### src/rtl/joybus_pkg.sv
// Shared JOYBUS definitions: transmitter state encoding, poll commands and bit timing in microseconds.
package joybus_pkg;

  typedef enum logic [2:0] {
    IDLE,
    BIT_LO,
    BIT_HI,
    STOP_LO,
    RELEASE,
    WAIT_RSP
  } tx_state_t;

  localparam logic [23:0] CMD_N64_POLL = 24'h010000;
  localparam logic [4:0]  CMD_N64_LEN  = 5'd8;
  localparam logic [23:0] CMD_GC_POLL  = 24'h400300;
  localparam logic [4:0]  CMD_GC_LEN   = 5'd24;

  localparam int unsigned JB_BIT_US   = 4;
  localparam int unsigned JB_SHORT_US = 1;
  localparam int unsigned JB_LONG_US  = 3;

  function automatic logic [15:0] us_cycles(input int unsigned us, input int unsigned clk_per_us);
    return 16'(us * clk_per_us);
  endfunction

endpackage

### src/rtl/joybus_sync.sv
// Two-flop synchroniser for the open-drain JOYBUS line; resets to the idle (high) level.
module joybus_sync (
  input  logic clk,
  input  logic rst,
  input  logic d,
  output logic q
);

  logic ff1;
  logic ff2;

  always_ff @(posedge clk) begin
    if (rst) begin
      ff1 <= 1'b1;
      ff2 <= 1'b1;
    end else begin
      ff1 <= d;
      ff2 <= ff1;
    end
  end

  assign q = ff2;

endmodule

### src/rtl/joybus_tx.sv
// Console-side JOYBUS command transmitter with response-start detection.
// Optional response timeout is built when JOYBUS_TX_TIMEOUT_EN is defined.
module joybus_tx
  import joybus_pkg::*;
#(
  parameter int unsigned CLK_PER_US = 50,
  parameter int unsigned TIMEOUT_US = 100
) (
  input  logic        clk,
  input  logic        rst,
  input  logic        tx_start,
  input  logic [23:0] cmd_data,
  input  logic [4:0]  cmd_len,
  input  logic        JB_RX,
  output logic        jb_tx_oe,
  output logic        tx_busy,
  output logic        rx_start,
  output logic        rsp_timeout
);

  if (CLK_PER_US * JB_LONG_US > 65535) begin : g_bad_clk_per_us
    $error("joybus_tx: CLK_PER_US*3 does not fit the 16-bit phase counter");
  end
  if (TIMEOUT_US * CLK_PER_US > 24'hFFFFFF) begin : g_bad_timeout
    $error("joybus_tx: TIMEOUT_US*CLK_PER_US does not fit the 24-bit timeout counter");
  end

  localparam logic [15:0] T_SHORT = us_cycles(JB_SHORT_US, CLK_PER_US);
  localparam logic [15:0] T_LONG  = us_cycles(JB_LONG_US, CLK_PER_US);

  tx_state_t   state, state_n;
  logic [15:0] cnt, cnt_n;
  logic [23:0] sh, sh_n;
  logic [4:0]  bits, bits_n;
  logic [4:0]  len_c;
  logic        sync, sync_d, fall;
  logic        rx_pulse;
  logic        oe_n;

  joybus_sync u_sync (
    .clk (clk),
    .rst (rst),
    .d   (JB_RX),
    .q   (sync)
  );

  assign fall  = sync_d & ~sync;
  assign len_c = (cmd_len > 5'd24) ? 5'd24 : cmd_len;

`ifdef JOYBUS_TX_TIMEOUT_EN
  localparam logic [23:0] T_TIMEOUT = 24'(TIMEOUT_US * CLK_PER_US);
  logic [23:0] tcnt;
  logic        to_pulse;

  always_ff @(posedge clk) begin
    if (rst || state != WAIT_RSP) tcnt <= '0;
    else                          tcnt <= tcnt + 24'd1;
  end
`endif

  always_comb begin
    state_n  = state;
    cnt_n    = cnt + 16'd1;
    sh_n     = sh;
    bits_n   = bits;
    rx_pulse = 1'b0;
`ifdef JOYBUS_TX_TIMEOUT_EN
    to_pulse = 1'b0;
`endif
    case (state)
      IDLE: begin
        cnt_n = '0;
        if (tx_start) begin
          sh_n    = cmd_data;
          bits_n  = len_c;
          state_n = (len_c == 5'd0) ? STOP_LO : BIT_LO;
        end
      end
      BIT_LO: begin
        if (cnt == (sh[23] ? T_SHORT : T_LONG) - 16'd1) begin
          cnt_n   = '0;
          state_n = BIT_HI;
        end
      end
      BIT_HI: begin
        if (cnt == (sh[23] ? T_LONG : T_SHORT) - 16'd1) begin
          cnt_n   = '0;
          sh_n    = {sh[22:0], 1'b0};
          bits_n  = bits - 5'd1;
          state_n = (bits == 5'd1) ? STOP_LO : BIT_LO;
        end
      end
      STOP_LO: begin
        if (cnt == T_SHORT - 16'd1) begin
          cnt_n   = '0;
          state_n = RELEASE;
        end
      end
      RELEASE: begin
        // Our own low drive echoes through the synchroniser; require two clean highs.
        if (!sync) begin
          cnt_n = '0;
        end else if (cnt == 16'd1) begin
          cnt_n   = '0;
          state_n = WAIT_RSP;
        end
      end
      WAIT_RSP: begin
        cnt_n = '0;
        if (fall) begin
          rx_pulse = 1'b1;
          state_n  = IDLE;
        end
`ifdef JOYBUS_TX_TIMEOUT_EN
        else if (tcnt == T_TIMEOUT - 24'd1) begin
          to_pulse = 1'b1;
          state_n  = IDLE;
        end
`endif
      end
      default: begin
        cnt_n   = '0;
        state_n = IDLE;
      end
    endcase
    oe_n = (state_n == BIT_LO) || (state_n == STOP_LO);
  end

  always_ff @(posedge clk) begin
    if (rst) begin
      state    <= IDLE;
      cnt      <= '0;
      sh       <= '0;
      bits     <= '0;
      sync_d   <= 1'b1;
      jb_tx_oe <= 1'b0;
      tx_busy  <= 1'b0;
      rx_start <= 1'b0;
    end else begin
      state    <= state_n;
      cnt      <= cnt_n;
      sh       <= sh_n;
      bits     <= bits_n;
      sync_d   <= sync;
      jb_tx_oe <= oe_n;
      tx_busy  <= (state_n != IDLE);
      rx_start <= rx_pulse;
    end
  end

`ifdef JOYBUS_TX_TIMEOUT_EN
  always_ff @(posedge clk) begin
    if (rst) rsp_timeout <= 1'b0;
    else     rsp_timeout <= to_pulse;
  end
`else
  assign rsp_timeout = 1'b0;
`endif

endmodule

### config.mk
export PLATFORM = ihp-sg13g2
export DESIGN_NAME = joybus_tx
export DESIGN_NICKNAME = d
export VERILOG_FILES = /design/src/rtl/joybus_pkg.sv /design/src/rtl/joybus_sync.sv /design/src/rtl/joybus_tx.sv
export SDC_FILE = /design/constraint.sdc
export NUM_CORES = 1
export LEC_CHECK = 0
export ABC_AREA = 1
export BUFFER_PORTS_ARGS = -buffer_cell sg13g2_buf_2
export CAP_MARGIN = 25
export CORE_MARGIN = 18
export CORE_UTILIZATION = 40
export CTS_BUF_LIST = sg13g2_buf_2
export DETAILED_ROUTE_END_ITERATION = 6
export PLACE_DENSITY = 0.61
export SKIP_LAST_GASP = 1
export SLEW_MARGIN = 10
export SYNTH_ARGS = -nofsm -noshare
export SYNTH_HDL_FRONTEND = slang
export SYNTH_SLANG_ARGS = --single-unit
### constraint.sdc
create_clock -name clk -period 1.4 [get_ports clk]
set_clock_uncertainty 0.05 [all_clocks]
set_input_delay 0.07 -clock clk [delete_from_list [all_inputs] [get_ports clk]]
set_output_delay 0.07 -clock clk [all_outputs]
set_load 0.01 [all_outputs]
* Yosys cells after proc, flatten, opt, wreduce, memory -nomap -nowiden
Index checks and enable logic that the tools add are counted.
** Storage, ports and cells
- Word-level logic and storage cells :: 65
- Register bits after elaboration :: 54
- Output and inout bits :: 4
** Operators by class
- Reduce and logical (&&, ||, !) cells :: 7
- Multiplexer cells :: 26
- $add $sub $neg :: 4
- Equal/unequal tests :: 14
- $lt $le $gt $ge :: 1
- Bitwise gates (word level) :: 3
** Operators by type and width (count)
- 2-to-1 mux 16 bit :: 5
- case mux 16 bit (4 select lines) :: 1
- 2-to-1 mux 24 bit :: 2
- case mux 24 bit (2 select lines) :: 1
- equality test 16 bit :: 2
- 2-to-1 mux 3 bit :: 7
- case mux 3 bit (6 select lines) :: 1
- subtractor 8 x 1 -> 9 bit (second input constant) :: 2
- adder 16 x 1 -> 16 bit (second input constant) :: 1
- equality test 16 x 1 -> 1 bit (second input constant) :: 1
- equality test 16 x 6 -> 1 bit (second input constant) :: 1
- 2-to-1 mux 8 bit :: 2
- 2-to-1 mux 5 bit :: 3
- case mux 5 bit (2 select lines) :: 1
- equality test 3 x 2 -> 1 bit (second input constant) :: 3
- equality test 3 x 1 -> 1 bit (second input constant) :: 2
- equality test 3 bit (second input constant) :: 2
- equality test 5 x 1 -> 1 bit (second input constant) :: 1
- > comparator 5 bit (second input constant) :: 1
- zero test 5 bit :: 1
- subtractor 5 x 1 -> 5 bit (second input constant) :: 1
- 2-to-1 mux 2 bit :: 2
- != test 2 bit (second input constant) :: 2
- zero test 3 bit :: 1
- other kinds (8) :: 9

* Logic depth before layout (Yosys ltp)
Gate-level depths: netlist of run 1.
- Depth after elaboration :: 8
- Depth in mapped cells :: 11
- Gate-level depth less buffers :: 11

* Cells and area by module
A second synthesis of run 1 with hierarchy kept.
** Second synthesis, totals
- Cell total of the unflattened synthesis :: 353
- Area total of the unflattened synthesis :: 5210.9 um2
** Modules (own cells, without submodules)
- joybus_tx :: area each 5058.5 um2, cells an instance 345, sequential area each 2547.4 um2, times used 1
- joybus_sync :: area each 152.4 um2, cells an instance 8, sequential area each 98.0 um2, times used 1

* Least setup slack after synthesis of run 1
Ideal clock, no wire load.
- Kind :: flip-flop to flip-flop
- Start :: reg cnt[0]
- End :: reg cnt[15]
- Arrival :: 1.208 ns
- Clock period less this slack :: 1.377 ns
- Path buffers :: 0
- Path slack :: 0.023 ns
- Cell stages (with the launch flop) :: 10
- Library setup time :: 0.119 ns
- Path through :: dfrbpq_1 nand2_2 nor3_2 nand4_1 nor3_2 nand3_1 nor3_2 nand2_2 nand2_2 nor2b_2
** Between the ends
- Cells in the longest elaborated chain, start to end :: 4
** RTL lines
- start, declared :: RTL line joybus_tx.sv:32 : logic [15:0] cnt, cnt_n;
- start signal, assigned :: RTL line joybus_tx.sv:141 : cnt <= cnt_n;
- adder 16 x 1 -> 16 bit / equality test 16 x 1 -> 1 bit (equally long branches) :: RTL line joybus_tx.sv:63, joybus_tx.sv:103
- 2-to-1 mux 16 bit :: RTL line joybus_tx.sv:103 : end else if (cnt == 16'd1) begin
- 2-to-1 mux 16 bit :: RTL line joybus_tx.sv:101 : if (!sync) begin
- case mux 16 bit (4 select lines) * :: RTL line joybus_tx.sv:70 : case (state)
Every way passes the cells marked *; elsewhere a longest branch is shown, timed or not.
A chain may end at the register's enable or synchronous reset.

* Worst setup path after layout of run 1
- Start :: reg cnt[10]
- End :: reg cnt[5]
** Between the ends
- Cells in the longest elaborated chain, start to end :: 4
** RTL lines (RTL line)
- equality test 16 x 1 -> 1 bit :: joybus_tx.sv:103
- 2-to-1 mux 16 bit :: joybus_tx.sv:103
- 2-to-1 mux 16 bit :: joybus_tx.sv:101
- case mux 16 bit (4 select lines) * :: joybus_tx.sv:70
Marked as above.

==> results.json, run 1 <==
{
  "wl_per_cell_um": 18.1,
  "worst_ep_arrival_time_ps": 1470,
  "die_h_um": 149,
  "netlist_top_cells_area": "dfrbpq_1 (52%), a21oi_1 (9.7%), o21ai_1 (5.7%), nor2_1 (5.2%), nor2b_1 (4.8%)",
  "yosysTopAreaCell": "dfrbpq_1",
  "crit_top_cell": "nor2_2",
  "grt.busiest_layer": "Metal2",
  "synth_ff_type": "dfrbpq_1",
  "synth_commonest_cells": "a21oi_1 (55), dfrbpq_1 (54), nor2_1 (37)",
  "yosysMostFrequentCell": "a21oi_1",
  "crit_slowest_cell": "dfrbpq_2",
  "diodes": 0,
  "syn_area_per_cell_um2": 14.9,
  "cp.required_ps": 1500,
  "hold_class": "input pin to flip-flop",
  "grt_max_degree": 9,
  "io_pins": 37,
  "finalMaxSlewViolations": 0,
  "area_growth_pct": 33.5,
  "post-place-ws_ps": -52.6,
  "htreeDepth": 3,
  "synth-seq-cells": 54,
  "die_area_mm2": 0.0223,
  "syn-cell-area_mm2": 0.00513,
  "yosysUniqueCellTypes": 29,
  "yosysWarnings": 1,
  "fill_cells": 705,
  "drive_above_1_share_pct": 16.7,
  "routed_via_density": 5.12,
  "vias": 2611,
  "grt_setup_unrepaired": "true",
  "drc": 0,
  "wirelength_um": 9210,
  "grt_overflow": 0,
  "fin_tns_setup_ps": 0,
  "status": "finished clean",
  "clk_latency_ps": 280,
  "use_metal3_pct": 9.37,
  "taps": 0,
  "grt_pass1_vias": 2629,
  "drt_iter0_drc": 114,
  "drt-pass1-iter-count": 4,
  "grt_pass1_wl_um": 15100,
  "antenna_found_initial": 0,
  "row_count": 29,
  "leakage_nw": 379,
  "irDropWorstVdd_mv": 5.16,
  "place.port_buffers": 35,
  "fin_crit_sh_pct": 97.6,
  "start_kind": "flip-flop",
  "grt_use_metal4_pct": 0,
  "grt_usage_pct": 5.94,
  "fmax_ghz": 0.732,
  "cts_tree": "done",
  "use_metal2_pct": 15.1,
  "hpwl_um": 6890,
  "cts.path.max_buffers": 2,
  "post-route-min-period_ps": 1370,
  "netlist_instances": 345,
  "drv_fanout": 0,
  "clock-sinks": 54,
  "finalHoldViolCount": 0,
  "yosysSeqAreaShare_pct": 51.6,
  "cts_root_buffer": "buf_2",
  "relSlewSlack_pct": 91.6,
  "crit_type": "flip-flop to flip-flop",
  "layout_setup_ws_ps": 33.4,
  "cap_violations": 0,
  "clk_pin_slew_ps": 90,
  "end_kind": "flip-flop",
  "synth_top_area_share_pct": 51.6,
  "power_density_mw_per_mm2": 436,
  "crit_path_cell_trace": "nor2_2 > nand2_2 > nor4_2 > nand2b_1 > buf_2 > nor2_2 > nor2b_2 > nor2_1 > nand2_1 > o21ai_1 > nor3_2",
  "core_mm2": 0.0124,
  "cpPeakStageDelay_ps": 210,
  "fin_nets": 543,
  "start_util_pct": 41.5,
  "tightestPinTransition_ps": 210,
  "setup_viol": 0,
  "cp_max_fo": 3,
  "gp_congestion": 0.499,
  "final_antenna_net_count": 0,
  "cts_buffers": 9,
  "die_w_um": 149
}
==> stage by stage <==
step / area [µm²] / std cells / power (mW) / util (%) / hold slack [ps]
after floorplan: 5510 / 398 / 2.40 / - / 117
after global placement: 6130 / 462 / 2.51 / 49.6 / 181
after detailed placement: 6130 / 462 / 2.52 / 49.6 / 195
after CTS: 6650 / 498 / 2.99 / 53.8 / 0.536
after global routing: 6840 / 510 / 3.11 / 55.3 / 13.6
final: 6840 / 510 / 2.98 / 55.3 / 23.6
==> layer usage <==
metal	up-vias	routed length (µm)
Metal2	1101	5100
Metal4	0	160
Metal1	1465	-
Metal3	45	3950
Metal5	-	0
==> cell usage in the layout, fill, tap and decap left out, types with 2 or more instances in the layout <==
cell type,netlist,routed
a21oi_1,55,55
tiehi,1,54
buf_2,3,48
dfrbpq_1,54,47
buf_1,12,42
o21ai_1,32,32
nor2_1,37,31
inv_1,30,31
dlygate4sd3_1,0,28
nand2_1,28,26
nor2b_1,27,26
nor3_1,20,17
nand3_1,9,9
dfrbpq_2,0,7
nor2_2,0,6
nand2_2,4,6
nor3_2,3,6
buf_8,0,6
nand2b_1,5,5
nor4_1,5,4
and2_1,3,3
xor2_1,3,3
nand3b_1,3,3
inv_2,1,2
nor2b_2,1,2
a21o_1,2,2
==> critical path: cells and delay by family (launching register included) <==
family	cells	cell delay (ps)
AO/OA/AOI/OAI	1	190
buffers and inverters	1	90
AND/OR/NAND/NOR	9	720
flip-flops	1	210
==> kinds of logic (layout without fill, tap and decap cells) <==
| family | count (synthesis) | count (layout) | synth area share (%) |
|---|---|---|---|
| other | 2 | 55 | 0.283 |
| XOR/XNOR | 4 | 4 | 1.13 |
| flip-flops | 54 | 54 | 51.6 |
| AND/OR/NAND/NOR | 148 | 148 | 25.0 |
| AO/OA/AOI/OAI | 91 | 91 | 16.4 |
| buffers and inverters | 46 | 158 | 5.56 |
==> flip-flops by register name (all words and copies together), names as in the netlist <==
signal and flops:
bits 5, cnt 16, jb_tx_oe 1, rx_start 1, sh 24, state 3, sync_d 1, tx_busy 1
u_sync.ff1 1, u_sync.q 1
==> what timing repair did <==
item	4_1_cts	5_1_grt
hold buffers	25	3
setup endpoints to repair	17	44
endpoints found under the hold margin	26	3
cloned	0	0
setup buffers	0	9
pin swaps	0	6
gates resized for setup	2	21
==> worst paths after layout <==
kind	from	to	slack, ps	depth (start not counted)
max	cnt[10]	cnt[5]	30	11
min	cmd_len[4]	bits[4]	20	4
max reg2reg	cnt[10]	cnt[5]	30	11
min reg2reg	u_sync.ff1	u_sync.q	240	1
==> power breakdown <==
part	switching (mW)	internal [mW]
combinational	0.161	0.177
clock	0.323	0.133
sequential	0.0295	2.16
==> area by class of cell <==
cell class                 count  area (µm²)  area share (%)
sequential                    54        2660            38.9
multi-input combinational    243        2250            32.8
timing repair buffer         116        1270            18.6
tie                           55         399            5.84
inverter                      31         172            2.52
clock buffer                   9        81.6            1.19
clock inverter                 2        10.9           0.159
Power figures use the tool's default switching activity.
==> run 2, diff against run 1 <==
--- a/config.mk
+++ b/config.mk
@@ -14,3 +14,3 @@
 export DETAILED_ROUTE_END_ITERATION = 6
-export PLACE_DENSITY = 0.61
+export PLACE_DENSITY_LB_ADDON = 0.08
 export SKIP_LAST_GASP = 1
==> constraint.sdc (replaced) <==
create_clock -name clk -period 1.4 [get_ports clk]
set_clock_uncertainty 0.05 [all_clocks]
set_input_delay 0.21 -clock clk [delete_from_list [all_inputs] [get_ports clk]]
set_output_delay 0.21 -clock clk [all_outputs]
set_load 0.01 [all_outputs]
==> run 2 against run 1 <==
Compared with the run above: cell count shrank 2.5%; combinational power down 2%; core utilization down 1.6 points.
==> results.json, run 2 (synthesized netlist as in run 1, its figures left out) <==
{
  "area_growth_pct": 29.5,
  "diodes": 0,
  "dr_wl_metal3_um": 4210,
  "start_util_pct": 41.5,
  "row_count": 29,
  "grt_pass1_vias": 2587,
  "die_h_um": 149,
  "power_density_mw_per_mm2": 448,
  "leakage_nw": 381,
  "fin_tns_setup_ps": 0,
  "end_kind": "flip-flop",
  "grt_max_degree": 9,
  "postLayoutCoreUtil_pct": 53.7,
  "gp_congestion": 0.500,
  "antenna_found_initial": 0,
  "final_antenna_net_count": 0,
  "status": "finished clean",
  "clk_pin_slew_ps": 80,
  "fin_nets": 530,
  "tightestPinTransition_ps": 240,
  "clock-sinks": 54,
  "place.port_buffers": 35,
  "fin_crit_sh_pct": 97.6,
  "cap_violations": 0,
  "routed_via_density": 5.10,
  "htreeDepth": 3,
  "io_pins": 37,
  "wirelength_um": 9060,
  "stdcell_area_mm2": 0.00664,
  "place_area_mm2": 0.00620,
  "worst_ep_arrival_time_ps": 1450,
  "core_mm2": 0.0124,
  "finalHoldViolCount": 0,
  "drive_above_1_share_pct": 21.1,
  "cts.path.max_buffers": 2,
  "grt_usage_pct": 5.67,
  "cts_root_buffer": "buf_2",
  "grt_pass1_wl_um": 14300,
  "crit_type": "flip-flop to flip-flop",
  "drt_iter0_drc": 142,
  "taps": 0,
  "reg_top3": "sh: 24 flops, cnt: 16 flops, bits: 5 flops",
  "die_area_mm2": 0.0223,
  "vias": 2535,
  "drc": 0,
  "hpwl_um": 6960,
  "fmax_ghz": 0.732,
  "grt_overflow": 0,
  "clk_latency_ps": 270,
  "grt_setup_unrepaired": "true",
  "relSlewSlack_pct": 90.4,
  "start_kind": "flip-flop",
  "cp.required_ps": 1490,
  "largest_reg_flops": 24,
  "dp.cells": 472,
  "drv_fanout": 0,
  "post-route-min-period_ps": 1370,
  "fin_cells": 497,
  "cts_tree": "done",
  "die_w_um": 149,
  "wl_per_cell_um": 18.2,
  "cp_max_fo": 5,
  "wl_metal4_um": 86,
  "drt-pass1-iter-count": 4,
  "regMostFlops": "sh",
  "layout_common_cells": "buf_2 (56), tiehi (54), a21oi_1 (53)",
  "cts_buffers": 9,
  "hold_class": "input pin to flip-flop",
  "layout_commonest_cell": "buf_2",
  "finalMaxSlewViolations": 0,
  "irDropWorstVdd_mv": 9.85,
  "wl_metal2_um": 4760,
  "setup_viol": 0,
  "ff2ff_setup_slack_ps": 30
}
-- run 2: cell types whose count changed in the layout (fill, tap and decap cells not counted), sizes merged --
| cell | delta |
|---|---|
| dlygate4sd3 | -26 |
| buf | +13 |
-- run 2: per-layer routing --
metal   global-route usage (%)  part of all wire, %
Metal5                       0                    0
Metal4                       0                 0.95
Metal3                    9.65                   46
Metal2                    13.4                   53
-- run 2: worst paths after layout --
kind / startpoint / endpoint / cells past startpoint
setup / recovery: cnt[0] / bits[1] / 11
hold / removal: cmd_data[0] / sh[0] / 3
setup reg to reg: cnt[0] / bits[1] / 11
hold reg to reg: u_sync.ff1 / u_sync.q / 1
-- run 2: timing repair --
| item | CTS | global route |
|---|---|---|
| setup buffers | 0 | 13 |
| pin swaps | 0 | 9 |
| endpoints found under the hold margin | 0 | 2 |
| endpoints found under the setup margin | 19 | 45 |
| hold buffers | 0 | 2 |
| resized for setup | 1 | 45 |
-- run 2: layout make-up --
| type | instances | area [µm²] |
|---|---|---|
| timing repair buffer | 103 | 1030 |
| inverter | 31 | 178 |
| tie | 55 | 399 |
| fill | 751 | 5730 |
| clock buffer | 9 | 81.6 |
| multi-input combinational | 243 | 2280 |
| clock inverter | 2 | 10.9 |
| sequential | 54 | 2660 |
-- run 2: through the flow --
stage	total power, mW	hold WS (ps)	setup slack [ps]
detailed placement	2.52	222	-8.61
floorplan	2.40	203	23.1
finish	2.98	89.5	34.1
global placement	2.52	228	6.78
global route	3.09	57.2	-115
CTS	2.95	15.8	18.9
-- run 2: where the power goes --
group          switching [mW]  total (mW)  internal (mW)
Combinational           0.166       0.333          0.167
Sequential             0.0294        2.19           2.16
Clock                   0.322       0.455          0.133
Total                   0.517        2.98           2.46
-- run 2: critical path, stage by stage, from the launching register on --
cell      delay (ps)
dfrbpq_2         220
inv_1             30
nor3_1           120
nand3b_1         110
nand2b_1         140
nor2_2           100
nand2_2           60
nand2_2           80
buf_1            120
inv_4             40
a21o_1           110
a21oi_1           70
==> run 3, diff against run 2 <==
--- a/config.mk
+++ b/config.mk
@@ -8,4 +8,3 @@
 export ABC_AREA = 1
-export BUFFER_PORTS_ARGS = -buffer_cell sg13g2_buf_2
-export CAP_MARGIN = 25
+export BUFFER_PORTS_ARGS = -buffer_cell sg13g2_buf_1
 export CORE_MARGIN = 18
==> constraint.sdc (replaced) <==
create_clock -name clk -period 1.4 [get_ports clk]
set_clock_uncertainty 0.05 [all_clocks]
set_input_delay 0.14 -clock clk [delete_from_list [all_inputs] [get_ports clk]]
set_output_delay 0.14 -clock clk [all_outputs]
set_load 0.01 [all_outputs]
==> run 3 against run 2 <==
Compared with the run above: worst hold slack worse by 66 ps; largest cell class unchanged; core utilization up 0.31 points; sequential power is essentially flat.
==> results.json, run 3 (synthesized netlist as in run 1, its figures left out) <==
{
  "status": "finished clean",
  "fill_cells": 748,
  "grt_usage_pct": 5.78,
  "cts_buffers": 9,
  "crit_path_cell_trace": "nor3_2 > nand3b_1 > nand2b_1 > nor2_2 > nand2_2 > nand2_2 > buf_8 > buf_1 > buf_2 > o21ai_1 > a21oi_1",
  "finalMaxSlewViolations": 0,
  "layout_commonest_cell": "buf_1",
  "fin_nets": 537,
  "cts_root_buffer": "buf_2",
  "postLayoutCoreUtil_pct": 54.0,
  "grt_setup_unrepaired": "true",
  "clk_latency_ps": 260,
  "final_antenna_net_count": 0,
  "regMostFlops": "sh",
  "wirelength_um": 9410,
  "die_h_um": 149,
  "diodes": 0,
  "fmax_ghz": 0.720,
  "die_w_um": 149,
  "cap_violations": 0,
  "post-route-min-period_ps": 1390,
  "fin_cells": 504,
  "cpPeakStageDelay_ps": 210,
  "worst_ep_arrival_time_ps": 1480,
  "io_pins": 37,
  "cp.required_ps": 1490,
  "largest_reg_flops": 24,
  "cp_max_fo": 7,
  "vias": 2595,
  "drc": 0,
  "clk_pin_slew_ps": 80,
  "taps": 0,
  "die_area_mm2": 0.0223,
  "grt_pass1_vias": 2712,
  "clock-sinks": 54,
  "ff2ff_setup_slack_ps": 10,
  "reg_top3": "sh: 24 flops, cnt: 16 flops, bits: 5 flops",
  "grt_max_degree": 9,
  "start_kind": "flip-flop",
  "drive_above_1_share_pct": 15.7,
  "dp.cells": 474,
  "routed_via_density": 5.15,
  "drv_fanout": 0,
  "wl_per_cell_um": 18.7,
  "path_buf_inv": 3,
  "crit_type": "flip-flop to flip-flop",
  "tightestPinTransition_ps": 209,
  "hpwl_um": 7070,
  "leakage_nw": 380,
  "power_density_mw_per_mm2": 446,
  "gp_congestion": 0.502,
  "setup_viol": 0,
  "cts_tree": "done",
  "seqCellArea_mm2": 0.00265,
  "start_util_pct": 41.5,
  "core_mm2": 0.0124,
  "crit_top_cell": "nand2_2",
  "cts.path.max_buffers": 2,
  "relSlewSlack_pct": 91.7,
  "layout_common_cells": "buf_1 (83), a21oi_1 (54), tiehi (54)",
  "antenna_found_initial": 0,
  "multi_input_area_mm2": 0.00231,
  "end_kind": "flip-flop",
  "irDropWorstVdd_mv": 4.27,
  "hold_slack_ps": 23.6,
  "fin_crit_sh_pct": 99.2,
  "crit_slowest_cell": "dfrbpq_2",
  "fin_tns_setup_ps": 0,
  "row_count": 29,
  "grt_pass1_wl_um": 14800,
  "hold_class": "input pin to flip-flop",
  "drt_iter0_drc": 72,
  "grt_overflow": 0,
  "area_growth_pct": 30.3,
  "htreeDepth": 3,
  "place.port_buffers": 35,
  "finalHoldViolCount": 0,
  "drt-pass1-iter-count": 4,
  "crit_family": "simple AND/OR/NAND/NOR gates"
}
## run 3: changes by cell type in the layout (fill, tap and decap cells not counted), moves of 4 or more
| cell | delta |
|---|---|
| buf_1 | +37 |
| buf_2 | -30 |
| dfrbpq_1 | +4 |
| dfrbpq_2 | -4 |
| inv_1 | -4 |
| inv_2 | +5 |
## run 3: stage by stage
stage	area [µm²]	setup WS, ps	total power, mW
floorplan	5510	23.1	2.40
global placement	6110	-32.0	2.49
detailed placement	6120	-200	2.50
CTS	6320	-15.4	2.94
global route	6680	-143	3.09
finish	6680	11.7	2.98
## run 3: repair_timing
item | CTS | global route
endpoints found under the setup margin | 30 | 44
setup buffers | 7 | 14
pin swaps | 4 | 7
hold buffers | 1 | 1
resized for setup | 12 | 46
hold endpoints to repair | 1 | 1
## run 3: power by group
group / total (mW) / internal [mW] / switching [mW]
Combinational: 0.326 / 0.158 / 0.168
Clock: 0.461 / 0.133 / 0.328
Sequential: 2.19 / 2.16 / 0.0304
Total: 2.98 / 2.45 / 0.527
## run 3: final timing paths
| check | start | endpoint | cells after the start |
|---|---|---|---|
| worst max-delay path | cnt[3] | sh[11] | 11 |
| worst min-delay path | rst | sh[0] | 2 |
| worst max register to register | cnt[3] | sh[11] | 11 |
| worst min register to register | u_sync.ff1 | u_sync.q | 1 |
## run 3: area by class of cell
| class | count | area share, % |
|---|---|---|
| Inverter | 31 | 2.72 |
| Timing Repair Buffer | 110 | 15.6 |
| Multi-Input combinational cell | 243 | 34.5 |
| Tie cell | 55 | 5.98 |
| Clock inverter | 2 | 0.163 |
| Sequential cell | 54 | 39.8 |
| Clock buffer | 9 | 1.22 |
## run 3: layer usage
layer	global-route usage [%]	wire, µm
Metal5	0	0
Metal4	0	20
Metal3	10.1	4330
Metal2	13.3	5050
